File: src/rtl/pipe_ctrl.sv
// pipe_ctrl: pipeline control for the RV32 core. Arbitrates trap/jump PC
// redirects against stall requesters, defers redirects blocked by an
// execute-stage stall, and inserts fetch bubbles after every redirect.
module pipe_ctrl #(
  parameter int unsigned ADDR_W    = 32,
  parameter int unsigned NSTAGE    = 3,
  parameter int unsigned NHOLD     = 4,
  parameter int unsigned FLUSH_CYC = 2,
  localparam int unsigned SW       = (NSTAGE > 1) ? $clog2(NSTAGE) : 1
) (
  input  logic                clk,
  input  logic                rst,
  input  logic                jump_flag_i,
  input  logic [ADDR_W-1:0]   jump_addr_i,
  input  logic                trap_flag_i,
  input  logic [ADDR_W-1:0]   trap_addr_i,
  input  logic [NHOLD-1:0]    hold_req_i,
  input  logic [NHOLD*SW-1:0] hold_lvl_i,
  output logic                jump_flag_o,
  output logic [ADDR_W-1:0]   jump_addr_o,
  output logic [NSTAGE-1:0]   hold_o,
  output logic [NSTAGE-1:0]   flush_o,
  output logic                busy_o
);

  localparam int unsigned CW = (FLUSH_CYC > 1) ? $clog2(FLUSH_CYC + 1) : 1;

  localparam logic [1:0] RUN   = 2'd0;
  localparam logic [1:0] PEND  = 2'd1;
  localparam logic [1:0] FLUSH = 2'd2;

  logic [1:0]        state_q, state_d;
  logic              pend_valid_q, pend_valid_d;
  logic              pend_is_trap_q, pend_is_trap_d;
  logic [ADDR_W-1:0] pend_addr_q, pend_addr_d;
  logic [CW-1:0]     cnt_q, cnt_d;

  logic [NSTAGE-1:0] hraw;
  logic [SW-1:0]     lvl;
  logic              new_req;
  logic [ADDR_W-1:0] new_tgt;
  logic              jf_c;
  logic [ADDR_W-1:0] ja_c;
  logic [NSTAGE-1:0] hold_c;
  logic [NSTAGE-1:0] flush_c;

  // Raw stall vector: requester k stalls stages 0..clamp(lvl_k)
  always_comb begin
    hraw = '0;
    lvl  = '0;
    for (int unsigned k = 0; k < NHOLD; k++) begin
      lvl = hold_lvl_i[k*SW +: SW];
      if (32'(lvl) >= NSTAGE) lvl = SW'(NSTAGE - 1);
      for (int unsigned i = 0; i < NSTAGE; i++) begin
        if (hold_req_i[k] && (32'(lvl) >= i)) hraw[i] = 1'b1;
      end
    end
  end

  assign new_req = trap_flag_i | jump_flag_i;
  assign new_tgt = trap_flag_i ? trap_addr_i : jump_addr_i;

  // Redirect arbitration, deferral and bubble counting
  always_comb begin
    state_d        = state_q;
    pend_valid_d   = pend_valid_q;
    pend_is_trap_d = pend_is_trap_q;
    pend_addr_d    = pend_addr_q;
    cnt_d          = cnt_q;
    jf_c           = 1'b0;
    ja_c           = '0;
    hold_c         = hraw;
    flush_c        = '0;
    if (state_q == FLUSH) flush_c[0] = 1'b1;

    if ((pend_valid_q || new_req) && !hraw[NSTAGE-1]) begin
      // Issue: a new trap wins, then whatever is pending, then a new jump.
      jf_c = 1'b1;
      if (trap_flag_i)       ja_c = trap_addr_i;
      else if (pend_valid_q) ja_c = pend_addr_q;
      else                   ja_c = jump_addr_i;
      flush_c = '0;
      for (int unsigned i = 0; i + 1 < NSTAGE; i++) begin
        flush_c[i] = 1'b1;
        hold_c[i]  = 1'b0;
      end
      cnt_d          = CW'(FLUSH_CYC - 1);
      pend_valid_d   = 1'b0;
      pend_is_trap_d = 1'b0;
      pend_addr_d    = '0;
      state_d        = (FLUSH_CYC > 1) ? FLUSH : RUN;
    end else if (pend_valid_q || new_req) begin
      // Execute stalled: capture the request; only a trap may replace a pending jump.
      if (!pend_valid_q) begin
        pend_valid_d   = 1'b1;
        pend_is_trap_d = trap_flag_i;
        pend_addr_d    = new_tgt;
      end else if (trap_flag_i && !pend_is_trap_q) begin
        pend_is_trap_d = 1'b1;
        pend_addr_d    = trap_addr_i;
      end
      state_d = PEND;
    end else if (state_q == FLUSH && !hraw[0]) begin
      cnt_d = cnt_q - CW'(1);
      if (cnt_q <= CW'(1)) state_d = RUN;
    end
  end

  // State and pending-redirect registers
  always_ff @(posedge clk or posedge rst) begin
    if (rst) begin
      state_q        <= RUN;
      pend_valid_q   <= 1'b0;
      pend_is_trap_q <= 1'b0;
      pend_addr_q    <= '0;
      cnt_q          <= '0;
    end else begin
      state_q        <= state_d;
      pend_valid_q   <= pend_valid_d;
      pend_is_trap_q <= pend_is_trap_d;
      pend_addr_q    <= pend_addr_d;
      cnt_q          <= cnt_d;
    end
  end

  // Outputs are combinational from inputs, so reset must mask them directly.
  assign jump_flag_o = jf_c & ~rst;
  assign jump_addr_o = rst ? '0 : ja_c;
  assign hold_o      = rst ? '0 : hold_c;
  assign flush_o     = rst ? '0 : flush_c;
  assign busy_o      = ~rst & (state_q != RUN);

endmodule

File: config.mk
export PLATFORM = ihp-sg13g2
export DESIGN_NAME = pipe_ctrl
export DESIGN_NICKNAME = d
export VERILOG_FILES = /design/src/rtl/pipe_ctrl.sv
export SDC_FILE = /design/constraint.sdc
export NUM_CORES = 1
export LEC_CHECK = 0
export BUFFER_PORTS_ARGS = -buffer_cell sg13g2_buf_2
export CORE_MARGIN = 22
export CORE_UTILIZATION = 44
export CTS_CLUSTER_DIAMETER = 150
export DETAILED_ROUTE_END_ITERATION = 12
export GPL_ROUTABILITY_DRIVEN = 1
export PLACE_DENSITY = 0.71
export SYNTH_ARGS = -nofsm -noshare
export SYNTH_HDL_FRONTEND = slang
export SYNTH_SLANG_ARGS = --single-unit
File: constraint.sdc
create_clock -name clk -period 5 [get_ports clk]
set_input_delay 1 -clock clk [delete_from_list [all_inputs] [get_ports clk]]
set_output_delay 1 -clock clk [all_outputs]
set_load 0.02 [all_outputs]
==> reports/metrics.yaml, run 1 <==
finish:
  final_area_um2: 7040
  drive_gt1_share_pct: 35.2
  seq_area_um2: 1860
  n_antenna_cell: 0
  n_fill_cell: 787
  final_nets: 625
  multi_input_area_um2: 3590
  area_growth_pct: 17.4
sta:
  post-route-period-util_pct: 64.3
  setup_ws_ps: 1780
  drv_fanout: 0
  rsz0062_at_grt: "no"
  final_max_slew_viol_count: 0
  period_minus_slack_ps: 3220
  max_freq_ghz: 0.311
  hold_viol: 0
  relSlewSlack_pct: 88.7
  finalClockSkew_ps: 6.28
  setup_viol_count_final: 0
  setup_tns_ps: 0
  tightest_slew_ps: 284
  hold_slack_ps: 318
cts:
  cts_setup_buffers: 0
  ctsHoldBuffers: 0
  h-tree-depth: 3
  cts_tree: "built"
  cts-root-buf: "buf_4"
  cts_inserted_buffers: 9
  clk_pin_slew_ps: 40
  clkSinkCount: 38
  clock_path_buffers: 2
  cts_resized: 0
  insertion_delay_ps: 220
global_route:
  antenna_found_initial: 0
  grt_pass1_vias: 3354
  grt_overflow: 0
  grt_pass1_wl_um: 21900
  grt_max_degree: 9
  grt_util_all_layers_pct: 7.37
floorplan:
  n_tap_cell: 0
  rows: 30
  ios: 120
  die_width_um: 161
  die_h_um: 161
  dieArea_um2: 25900
  coreArea_um2: 13200
  initial_utilization_pct: 45.4
synthesis:
  syn_area_um2: 6000
  syn-num-nets: 485
  syn_avg_cell_area_um2: 14.8
  ys_types: 29
  syn_inst: 405
  yosys_register_bits: 38
  yosysWarnings: 1
  ys_seq_area_share_pct: 31.0
drt:
  wl_per_cell_um: 25.7
  via_count: 3135
  drtIter0Drc: 139
  wl_metal4_um: 162
  ant_nets: 0
  firstDrtPassIters: 4
  wl_metal3_um: 5830
  routed_wl_um: 14000
  wl_metal2_um: 8020
  via_per_inst: 5.75
  drcViolationCount: 0
power_and_ir_drop:
  combPwrFrac_pct: 28.5
  switching_share_pct: 24.6
  power_frac_clock_pct: 15.1
  ir_drop_uv: 1820
  p_seq_share_pct: 56.4
  p_switching_uw: 219
  power_density_nw_per_um2: 126
  internal-power_uw: 671
  p_leak_uw: 0.420
critical_path:
  endpoint_kind: "output pin"
  path_max_fanout: 8
  start_kind: "primary input"
  cp.required_ps: 4000
  arrival_ps: 2220
  crit_type: "primary input to output pin"
  r2r_setup_slack_ps: 3440
placed_design:
  dp_slack_ps: 1760
  finalWeightedCongestion: 0.551
  hpwlAfterDp_um: 11700
  numPortBuffers: 118
  postPlaceCellArea_um2: 6900
outcome:
  run_status: "complete, no violations"
job:
  cap_violations: 0
worst_hold_path:
  min_path_type: "flop to flop"
## final timing paths
path | start | end | cells after the start
max in group asynchronous | rst | pend_addr_q[15]$_DFFE_PP0P_ | 4
max | trap_flag_i | jump_addr_o[18] | 8
min | state_q[1]$_DFFE_PP0P_ | state_q[1]$_DFFE_PP0P_ | 2
min in group asynchronous | rst | state_q[1]$_DFFE_PP0P_ | 2
min reg2reg | state_q[1]$_DFFE_PP0P_ | state_q[1]$_DFFE_PP0P_ | 2
max reg2reg | pend_valid_q$_DFFE_PP0P_ | pend_addr_q[4]$_DFFE_PP0P_ | 6
## critical path: stages
cell and delay (ps):
buf_2 90, or3_1 180, and3_2 120, nand2_2 90
buf_1 230, buf_1 300, nor2_2 90, buf_2 110
## cell usage after synthesis (all sizes together)
cell    count  share of area [%]
nor3        2               0.30
nor2      103                 14
nand2       5               0.67
nand2b     65                9.9
o21ai      35                5.3
a22oi       4               0.72
a21oi      37                5.7
xor2        1               0.24
and2        1               0.15
nor2b       2               0.36
mux2       32                9.7
buf        36                8.5
and3        1               0.21
dfrbpq     38                 31
nor4       33                 12
inv         5               0.45
tielo       1               0.12
a21o        2               0.42
nand3b      1               0.21
or3         1               0.21
## flip-flops by register name, summed over array words and instances, names as in the netlist
signal / flops
pend_valid_q: 1
cnt_q: 2
pend_addr_q: 32
pend_is_trap_q: 1
state_q: 2
## metal layers
metal	up-vias	part of all wire [%]	track usage [%]
Metal5	-	0	0
Metal2	1404	57	19.5
Metal1	1681	-	-
Metal3	50	42	11.0
Metal4	0	1.2	0
## final cells by class
| class | instances | share of cell area (%) |
|---|---|---|
| clock buffer | 9 | 1.85 |
| clock inverter | 2 | 0.155 |
| inverter | 5 | 0.386 |
| multi-input combinational | 325 | 51.0 |
| sequential | 38 | 26.4 |
| tie | 1 | 0.103 |
| timing repair buffer | 165 | 20.0 |
## cell usage in the layout, fill, tap and decap left out, types with 4 or more instances in the layout
| cell type | instances |
|---|---|
| mux2_1 | 32 |
| buf_1 | 47 |
| nor4_2 | 31 |
| buf_2 | 118 |
| nand2b_1 | 64 |
| nor2_2 | 29 |
| buf_4 | 9 |
| nand2_1 | 4 |
| dfrbpq_1 | 38 |
| inv_1 | 7 |
| nor2_1 | 74 |
| o21ai_1 | 35 |
| a22oi_1 | 4 |
| a21oi_1 | 36 |
## logic make-up (layout without fill, tap and decap cells)
group,Yosys count,after routing,synth area share [%]
AO/OA/AOI/OAI,78,78,12.1
other,1,1,0.121
AND/OR/NAND/NOR,214,214,37.8
XOR/XNOR,1,1,0.242
multiplexers,32,32,9.67
buffers and inverters,41,181,8.98
flip-flops,38,38,31.0
## metrics by stage
| step | instances | power (uW) | util (%) |
|---|---|---|---|
| 2_1_floorplan | 405 | 700 | - |
| 3_3_place_gp | 534 | 752 | 52.2 |
| 3_5_place_dp | 534 | 761 | 52.2 |
| 4_1_cts | 545 | 895 | 53.3 |
| 5_1_grt | 545 | 934 | 53.3 |
| 6_report | 545 | 891 | 53.3 |
## power groups by stage
stage,sequential (uW),combinational [uW],clock [uW]
3_5_place_dp,508,253,0
5_1_grt,506,279,148
6_report,502,254,135
3_3_place_gp,505,247,0
2_1_floorplan,499,202,0
4_1_cts,502,254,138
Note: power is estimated with default switching activity, not from simulation.
==> run 2: changes to the inputs <==
clock period = 3.35 ns   (was 5 ns; I/O delays follow)
==> run 2 against run 1 <==
Total power up 50%. Critical path type unchanged. Global-route usage about the same. Critical endpoint is now jump_addr_o[6]. Clock-buffer cell count is the same. Setup slack worse by 1000 ps. Critical path depth is the same. Flip-flop and latch count unchanged. Sequential share of layout area down 0.054 points.
==> reports/metrics.yaml, run 2 (same netlist as run 1, synthesis figures left out) <==
sta:
  tightest_slew_ps: 291  # +7.14 ps
  post-route-period-util_pct: 77.0
  drv_fanout: 0  # unchanged
  setup_tns_ps: 0  # unchanged
  finalClockSkew_ps: 5.25  # -1.03 ps
  setup_viol_count_final: 0  # unchanged
  final_max_slew_viol_count: 0  # unchanged
  hold_viol: 0  # unchanged
  relSlewSlack_pct: 88.4  # -0.28 points
  rsz0062_at_grt: "no"
  period_minus_slack_ps: 2580
  max_freq_ghz: 0.388
cts:
  insertion_delay_ps: 220  # about the same
  clkSinkCount: 38  # unchanged
  clock_path_buffers: 2  # unchanged
  h-tree-depth: 3  # unchanged
  cts_resized: 0  # unchanged
  cts_tree: "built"
  clk_pin_slew_ps: 40  # about the same
  ctsHoldBuffers: 0  # unchanged
  cts_inserted_buffers: 9  # unchanged
  cts-root-buf: "buf_4"
  cts_setup_buffers: 0  # unchanged
drt:
  wl_per_cell_um: 25.6  # -0.42%
  drcViolationCount: 0  # unchanged
  via_count: 3111  # -0.77%
  ant_nets: 0  # unchanged
  drtIter0Drc: 173  # +24%
  firstDrtPassIters: 5  # +1
  via_per_inst: 5.69  # -1.1%
  routed_wl_um: 14000  # about the same
finish:
  final_nets: 627  # +0.32%
  final_common_cell: "buf_2"
  n_antenna_cell: 0  # unchanged
  max_flop_register: "pend_addr_q"
  finalNonFillerCells: 547  # +0.37%
  largest_register_ffs: 32  # unchanged
  n_fill_cell: 790  # +0.38%
  reg.largest.list: "pend_addr_q (32), cnt_q (2), state_q (2)"
  drive_gt1_share_pct: 35.1  # -0.13 points
  area_growth_pct: 17.6
  fin_util_pct: 53.4  # +0.11 points
  final_cell_mix: "buf_2 (118), nor2_1 (74), nand2b_1 (64), buf_1 (49), dfrbpq_1 (38)"
global_route:
  antenna_found_initial: 0  # unchanged
  grt_util_all_layers_pct: 7.40  # +0.035 points
  grt_pass1_vias: 3360  # +0.18%
  grt_overflow: 0  # unchanged
  grt_pass1_wl_um: 21900  # +0.20%
  grt_max_degree: 9  # unchanged
critical_path:
  path_buf_inv: 4  # unchanged
  path_cells: "buf_2, or3_1, and3_2, nand2_2, buf_1, buf_1, nor2_2, buf_2"
  arrival_ps: 1910  # -310 ps
  critPathTopFamily: "buffers and inverters"
  cp.required_ps: 2680  # -1320 ps
  crit_type: "primary input to output pin"
  path_max_fanout: 8  # unchanged
  endpoint_kind: "output pin"
  start_kind: "primary input"
  critPathSlowestCell: "buf_1"
  slowest_delay_ps: 230  # -70 ps
floorplan:
  ios: 120  # unchanged
  coreArea_um2: 13200  # unchanged
  rows: 30  # unchanged
  n_tap_cell: 0  # unchanged
  dieArea_um2: 25900  # unchanged
  die_h_um: 161  # unchanged
  die_width_um: 161  # unchanged
  initial_utilization_pct: 45.4  # unchanged
power_and_ir_drop:
  ir_drop_uv: 1730  # -4.9%
  p_leak_uw: 0.419  # -0.42%
  power_density_nw_per_um2: 189  # +49%
placed_design:
  dpl.cell_count: 536  # +0.37%
  finalWeightedCongestion: 0.547  # -0.60%
  numPortBuffers: 118  # unchanged
  hpwlAfterDp_um: 11800  # +1.1%
worst_hold_path:
  min_path_type: "flop to flop"
job:
  cap_violations: 0  # unchanged
outcome:
  run_status: "complete, no violations"
## run 2: final timing paths
kind                       cells past startpoint  slack (ps)                startpoint                     endpoint
setup / recovery                               8         770               trap_flag_i               jump_addr_o[6]
hold / removal                                 2         320    state_q[0]$_DFFE_PP0P_       state_q[0]$_DFFE_PP0P_
setup reg to reg                               6        1880  pend_valid_q$_DFFE_PP0P_   pend_addr_q[9]$_DFFE_PP0P_
hold reg to reg                                2         320    state_q[0]$_DFFE_PP0P_       state_q[0]$_DFFE_PP0P_
max in group asynchronous                      4        1960                       rst  pend_addr_q[15]$_DFFE_PP0P_
min in group asynchronous                      2         850                       rst   pend_addr_q[3]$_DFFE_PP0P_
## run 2: power breakdown
| part | switching (uW) | internal, uW |
|---|---|---|
| logic | 197 | 184 |
| registers | 28.8 | 718 |
| clock network | 104 | 100 |
## run 2: cell type report
cell class / count / area, um2 / share of cell area [%]
clock inverter: 2 / 10.9 / 0.154
inverter: 5 / 27.2 / 0.386
sequential: 38 / 1860 / 26.4
clock buffer: 9 / 131 / 1.85
timing repair buffer: 167 / 1430 / 20.2
multi-input combinational: 325 / 3590 / 50.9
tie: 1 / 7.26 / 0.103
## run 2: worst reg2reg max path: stages (launching register included)
cell,delay (ps)
dfrbpq_1,180
or3_1,180
and3_2,140
buf_1,160
buf_1,240
buf_1,250
nor4_2,180
## run 2: routing by layer
layer	share of wire (%)	routed length, um	vias to the layer above	global-route usage (%)
Metal4	1.5	216	4	0
Metal1	-	-	1684	-
Metal3	41	5760	44	11.0
Metal5	0.23	32	-	0
Metal2	57	8000	1379	19.7
## run 2: per-stage QoR
stage	power (uW)	setup slack, ps	hold WS, ps	cell area (um2)
2_1_floorplan	1050	745	278	6000
3_3_place_gp	1120	849	306	6920
3_5_place_dp	1140	776	302	6920
4_1_cts	1340	771	317	7060
5_1_grt	1390	660	337	7060
6_report	1330	770	319	7060
==> run 3: changes to the inputs <==
ABC_AREA = 1   (was default)
PLACE_DENSITY = 0.74   (was 0.71)
clock period = 2.5 ns   (was 3.35 ns; I/O delays follow)
==> run 3 against run 2 <==
Routed wire length decreased by 14%. Synthesized cell count decreased by 6.4%. Utilization increased by 5.8 points. Sequential power increased by 39%. Global-route usage increased by 0.26 points. Critical path type unchanged.
==> reports/metrics.yaml, run 3 <==
placed_design:
  numPortBuffers: 118  # unchanged
  postPlaceCellArea_um2: 5800  # -16%
  hpwlAfterDp_um: 10300  # -13%
  dp_slack_ps: 372  # -404 ps
  finalWeightedCongestion: 0.562  # +2.6%
sta:
  tightest_slew_ps: 312  # +21.1 ps
  post-route-period-util_pct: 85.6
  setup_ws_ps: 359  # -411 ps
  max_freq_ghz: 0.467
  setup_tns_ps: 0  # unchanged
  setup_viol_count_final: 0  # unchanged
  relSlewSlack_pct: 87.6  # -0.84 points
  rsz0062_at_grt: "no"
  period_minus_slack_ps: 2140
  hold_viol: 0  # unchanged
  finalClockSkew_ps: 6.13  # +0.875 ps
  final_max_slew_viol_count: 0  # unchanged
  drv_fanout: 0  # unchanged
floorplan:
  n_tap_cell: 0  # unchanged
  die_width_um: 147  # -8.8%
  dieArea_um2: 21500  # -17%
  ios: 120  # unchanged
  rows: 26  # -13%
  coreArea_um2: 10000  # -24%
  initial_utilization_pct: 46.1  # +0.69 points
  die_h_um: 147  # -8.8%
critical_path:
  arrival_ps: 1640  # -270 ps
  path_cells: "buf_2, nand2_1, nand2_1, nor2_1, nand2_2, inv_1, nand2_1, buf_4, buf_2, a21oi_1, buf_2"
  r2r_cells: 10  # +4
  crit_start: "hold_req_i[0]"
  cp.required_ps: 2000  # -680 ps
  critPathSlowestCell: "nor2_1"
  r2r_start: "pend_valid_q$_DFFE_PP0P_"
  path_max_fanout: 8  # unchanged
  endpoint_kind: "output pin"
  start_kind: "primary input"
  slowest_delay_ps: 190  # -40 ps
  critPathTopFamily: "simple AND/OR/NAND/NOR gates"
  worstReg2RegEnd: "pend_addr_q[4]$_DFFE_PP0P_"
  path_buf_inv: 5  # +1
  crit_type: "primary input to output pin"
  cp_num_cells: 11  # +3
  r2r_setup_slack_ps: 890  # -990 ps
  crit_end: "jump_addr_o[9]"
cts:
  insertion_delay_ps: 220  # about the same
  h-tree-depth: 3  # unchanged
  cts_inserted_buffers: 9  # unchanged
  cts_resized: 0  # unchanged
  clock_path_buffers: 2  # unchanged
  clkSinkCount: 38  # unchanged
  cts-root-buf: "buf_4"
  clk_pin_slew_ps: 40  # about the same
  ctsHoldBuffers: 0  # unchanged
  cts_tree: "built"
  cts_setup_buffers: 0  # unchanged
drt:
  ant_nets: 0  # unchanged
  via_count: 2895  # -6.9%
  drcViolationCount: 0  # unchanged
  firstDrtPassIters: 4  # -1
  drtIter0Drc: 200  # +16%
  wl_per_cell_um: 23.1  # -9.6%
  routed_wl_um: 12100  # -14%
  via_per_inst: 5.54  # -2.7%
power_and_ir_drop:
  p_seq_share_pct: 61.7  # +5.6 points
  switching_share_pct: 24.5  # -0.27 points
  power_frac_clock_pct: 16.2  # +0.9 points
  internal-power_uw: 1270  # +27%
  p_switching_uw: 412  # +25%
  ir_drop_uv: 3240  # +87%
  power_density_nw_per_um2: 283  # +50%
  p_leak_uw: 0.281  # -33%
  power_uw: 1680  # +26%
  combPwrFrac_pct: 22.1  # -6.5 points
finish:
  final_common_cell: "buf_2"
  fin_util_pct: 59.1  # +5.8 points
  reg.largest.list: "pend_addr_q (32), cnt_q (2), state_q (2)"
  area_growth_pct: 28.3
  n_antenna_cell: 0  # unchanged
  max_flop_register: "pend_addr_q"
  final_cell_mix: "buf_2 (121), nand2_1 (83), a21oi_1 (67), inv_1 (46), buf_1 (39)"
  final_area_um2: 5940  # -16%
  largest_register_ffs: 32  # unchanged
  final_nets: 603  # -3.8%
  drive_gt1_share_pct: 26.0  # -9.1 points
synthesis:
  yosys_register_bits: 38  # unchanged
  ys_types: 19  # -34%
  synth_commonest_cells: "nand2_1 (83), a21oi_1 (67), inv_1 (44), dfrbpq_1 (38), nor2_1 (37)"
  syn_inst: 379  # -6.4%
  yosysTopAreaCell: "dfrbpq_1"
  syn_avg_cell_area_um2: 12.2  # -18%
  yosysWarnings: 1  # unchanged
  yosysMostFrequentCell: "nand2_1"
  ys_seq_area_share_pct: 40.2  # +9.2 points
  syn_area_um2: 4630  # -23%
  syn-num-nets: 459  # -5.4%
  synth_flop_cell: "dfrbpq_1"
  synth.top_cells.by_area: "dfrbpq_1 (40%), a21oi_1 (13%), nand2_1 (13%)"
  synth_top_area_share_pct: 40.2  # +9.2 points
worst_hold_path:
  min_path_type: "flop to flop"
global_route:
  antenna_found_initial: 0  # unchanged
  grt_max_degree: 9  # unchanged
  grt_pass1_vias: 2996  # -11%
  grt_pass1_wl_um: 18800  # -14%
  grt_util_all_layers_pct: 7.66  # +0.26 points
  grt_overflow: 0  # unchanged
job:
  cap_violations: 0  # unchanged
outcome:
  run_status: "complete, no violations"
-- run 3: cell count changes after synthesis, sizes merged, moves of 8 or more --
cell / previous run / this run
inv: 5 / 44
a22oi: 4 / 32
nand2: 5 / 86
nor2: 103 / 38
buf: 36 / 28
mux2: 32 / 0
nor4: 33 / 0
nand2b: 65 / 2
a21oi: 37 / 67
-- run 3: tightest hold or removal path, delay by kind of cell, from the launching register on --
kind,cells,cell delay (ps)
AND/OR/NAND/NOR,1,60
AO/OA/AOI/OAI,1,40
flip-flops,1,180
-- run 3: layer usage --
layer	share of wire (%)	vias up	global-route usage (%)	wire length, um
Metal5	0	-	0	0
Metal4	1.2	0	0	143
Metal3	44	44	11.9	5270
Metal2	55	1281	19.7	6690
Metal1	-	1570	-	-
-- run 3: stage by stage --
| stage | instances | hold WS, ps |
|---|---|---|
| 2_1_floorplan | 379 | 274 |
| 6_report | 523 | 307 |
| 3_3_place_gp | 512 | 292 |
| 3_5_place_dp | 512 | 294 |
| 5_1_grt | 523 | 320 |
| 4_1_cts | 523 | 306 |
-- run 3: cell type report --
class | instances | area [um2]
Multi-Input combinational cell | 268 | 2300
Sequential cell | 38 | 1860
Fill cell | 612 | 4110
Timing Repair Buffer | 161 | 1400
Clock inverter | 2 | 10.9
Tie cell | 1 | 7.26
Inverter | 44 | 240
Clock buffer | 9 | 131
-- run 3: worst min-delay path by stage --
stage / slack [ps] / end / from / cells after the start
floorplan: 270 / state_q[0]$_DFFE_PP0P_ / state_q[0]$_DFFE_PP0P_ / 2
global placement: 290 / state_q[1]$_DFFE_PP0P_ / state_q[1]$_DFFE_PP0P_ / 2
detailed placement: 290 / pend_addr_q[26]$_DFFE_PP0P_ / pend_addr_q[26]$_DFFE_PP0P_ / 2
CTS: 310 / pend_addr_q[26]$_DFFE_PP0P_ / pend_addr_q[26]$_DFFE_PP0P_ / 2
global route: 320 / pend_addr_q[28]$_DFFE_PP0P_ / pend_addr_q[28]$_DFFE_PP0P_ / 2
finish: 310 / pend_addr_q[17]$_DFFE_PP0P_ / pend_addr_q[17]$_DFFE_PP0P_ / 2
-- run 3: kinds of logic after synthesis --
logic type | count (synthesis) | share of synthesized area, %
AO/OA/AOI/OAI | 135 | 27.8
XOR/XNOR | 1 | 0.314
buffers and inverters | 72 | 10.0
flip-flops | 38 | 40.2
other | 1 | 0.157
AND/OR/NAND/NOR | 132 | 21.4
-- run 3: power by group through the flow --
stage	combinational, uW	clock (uW)	sequential [uW]
finish	372	272	1040
global route	417	305	1050
CTS	373	279	1040
detailed placement	371	0	1050
global placement	364	0	1040
floorplan	235	0	1030
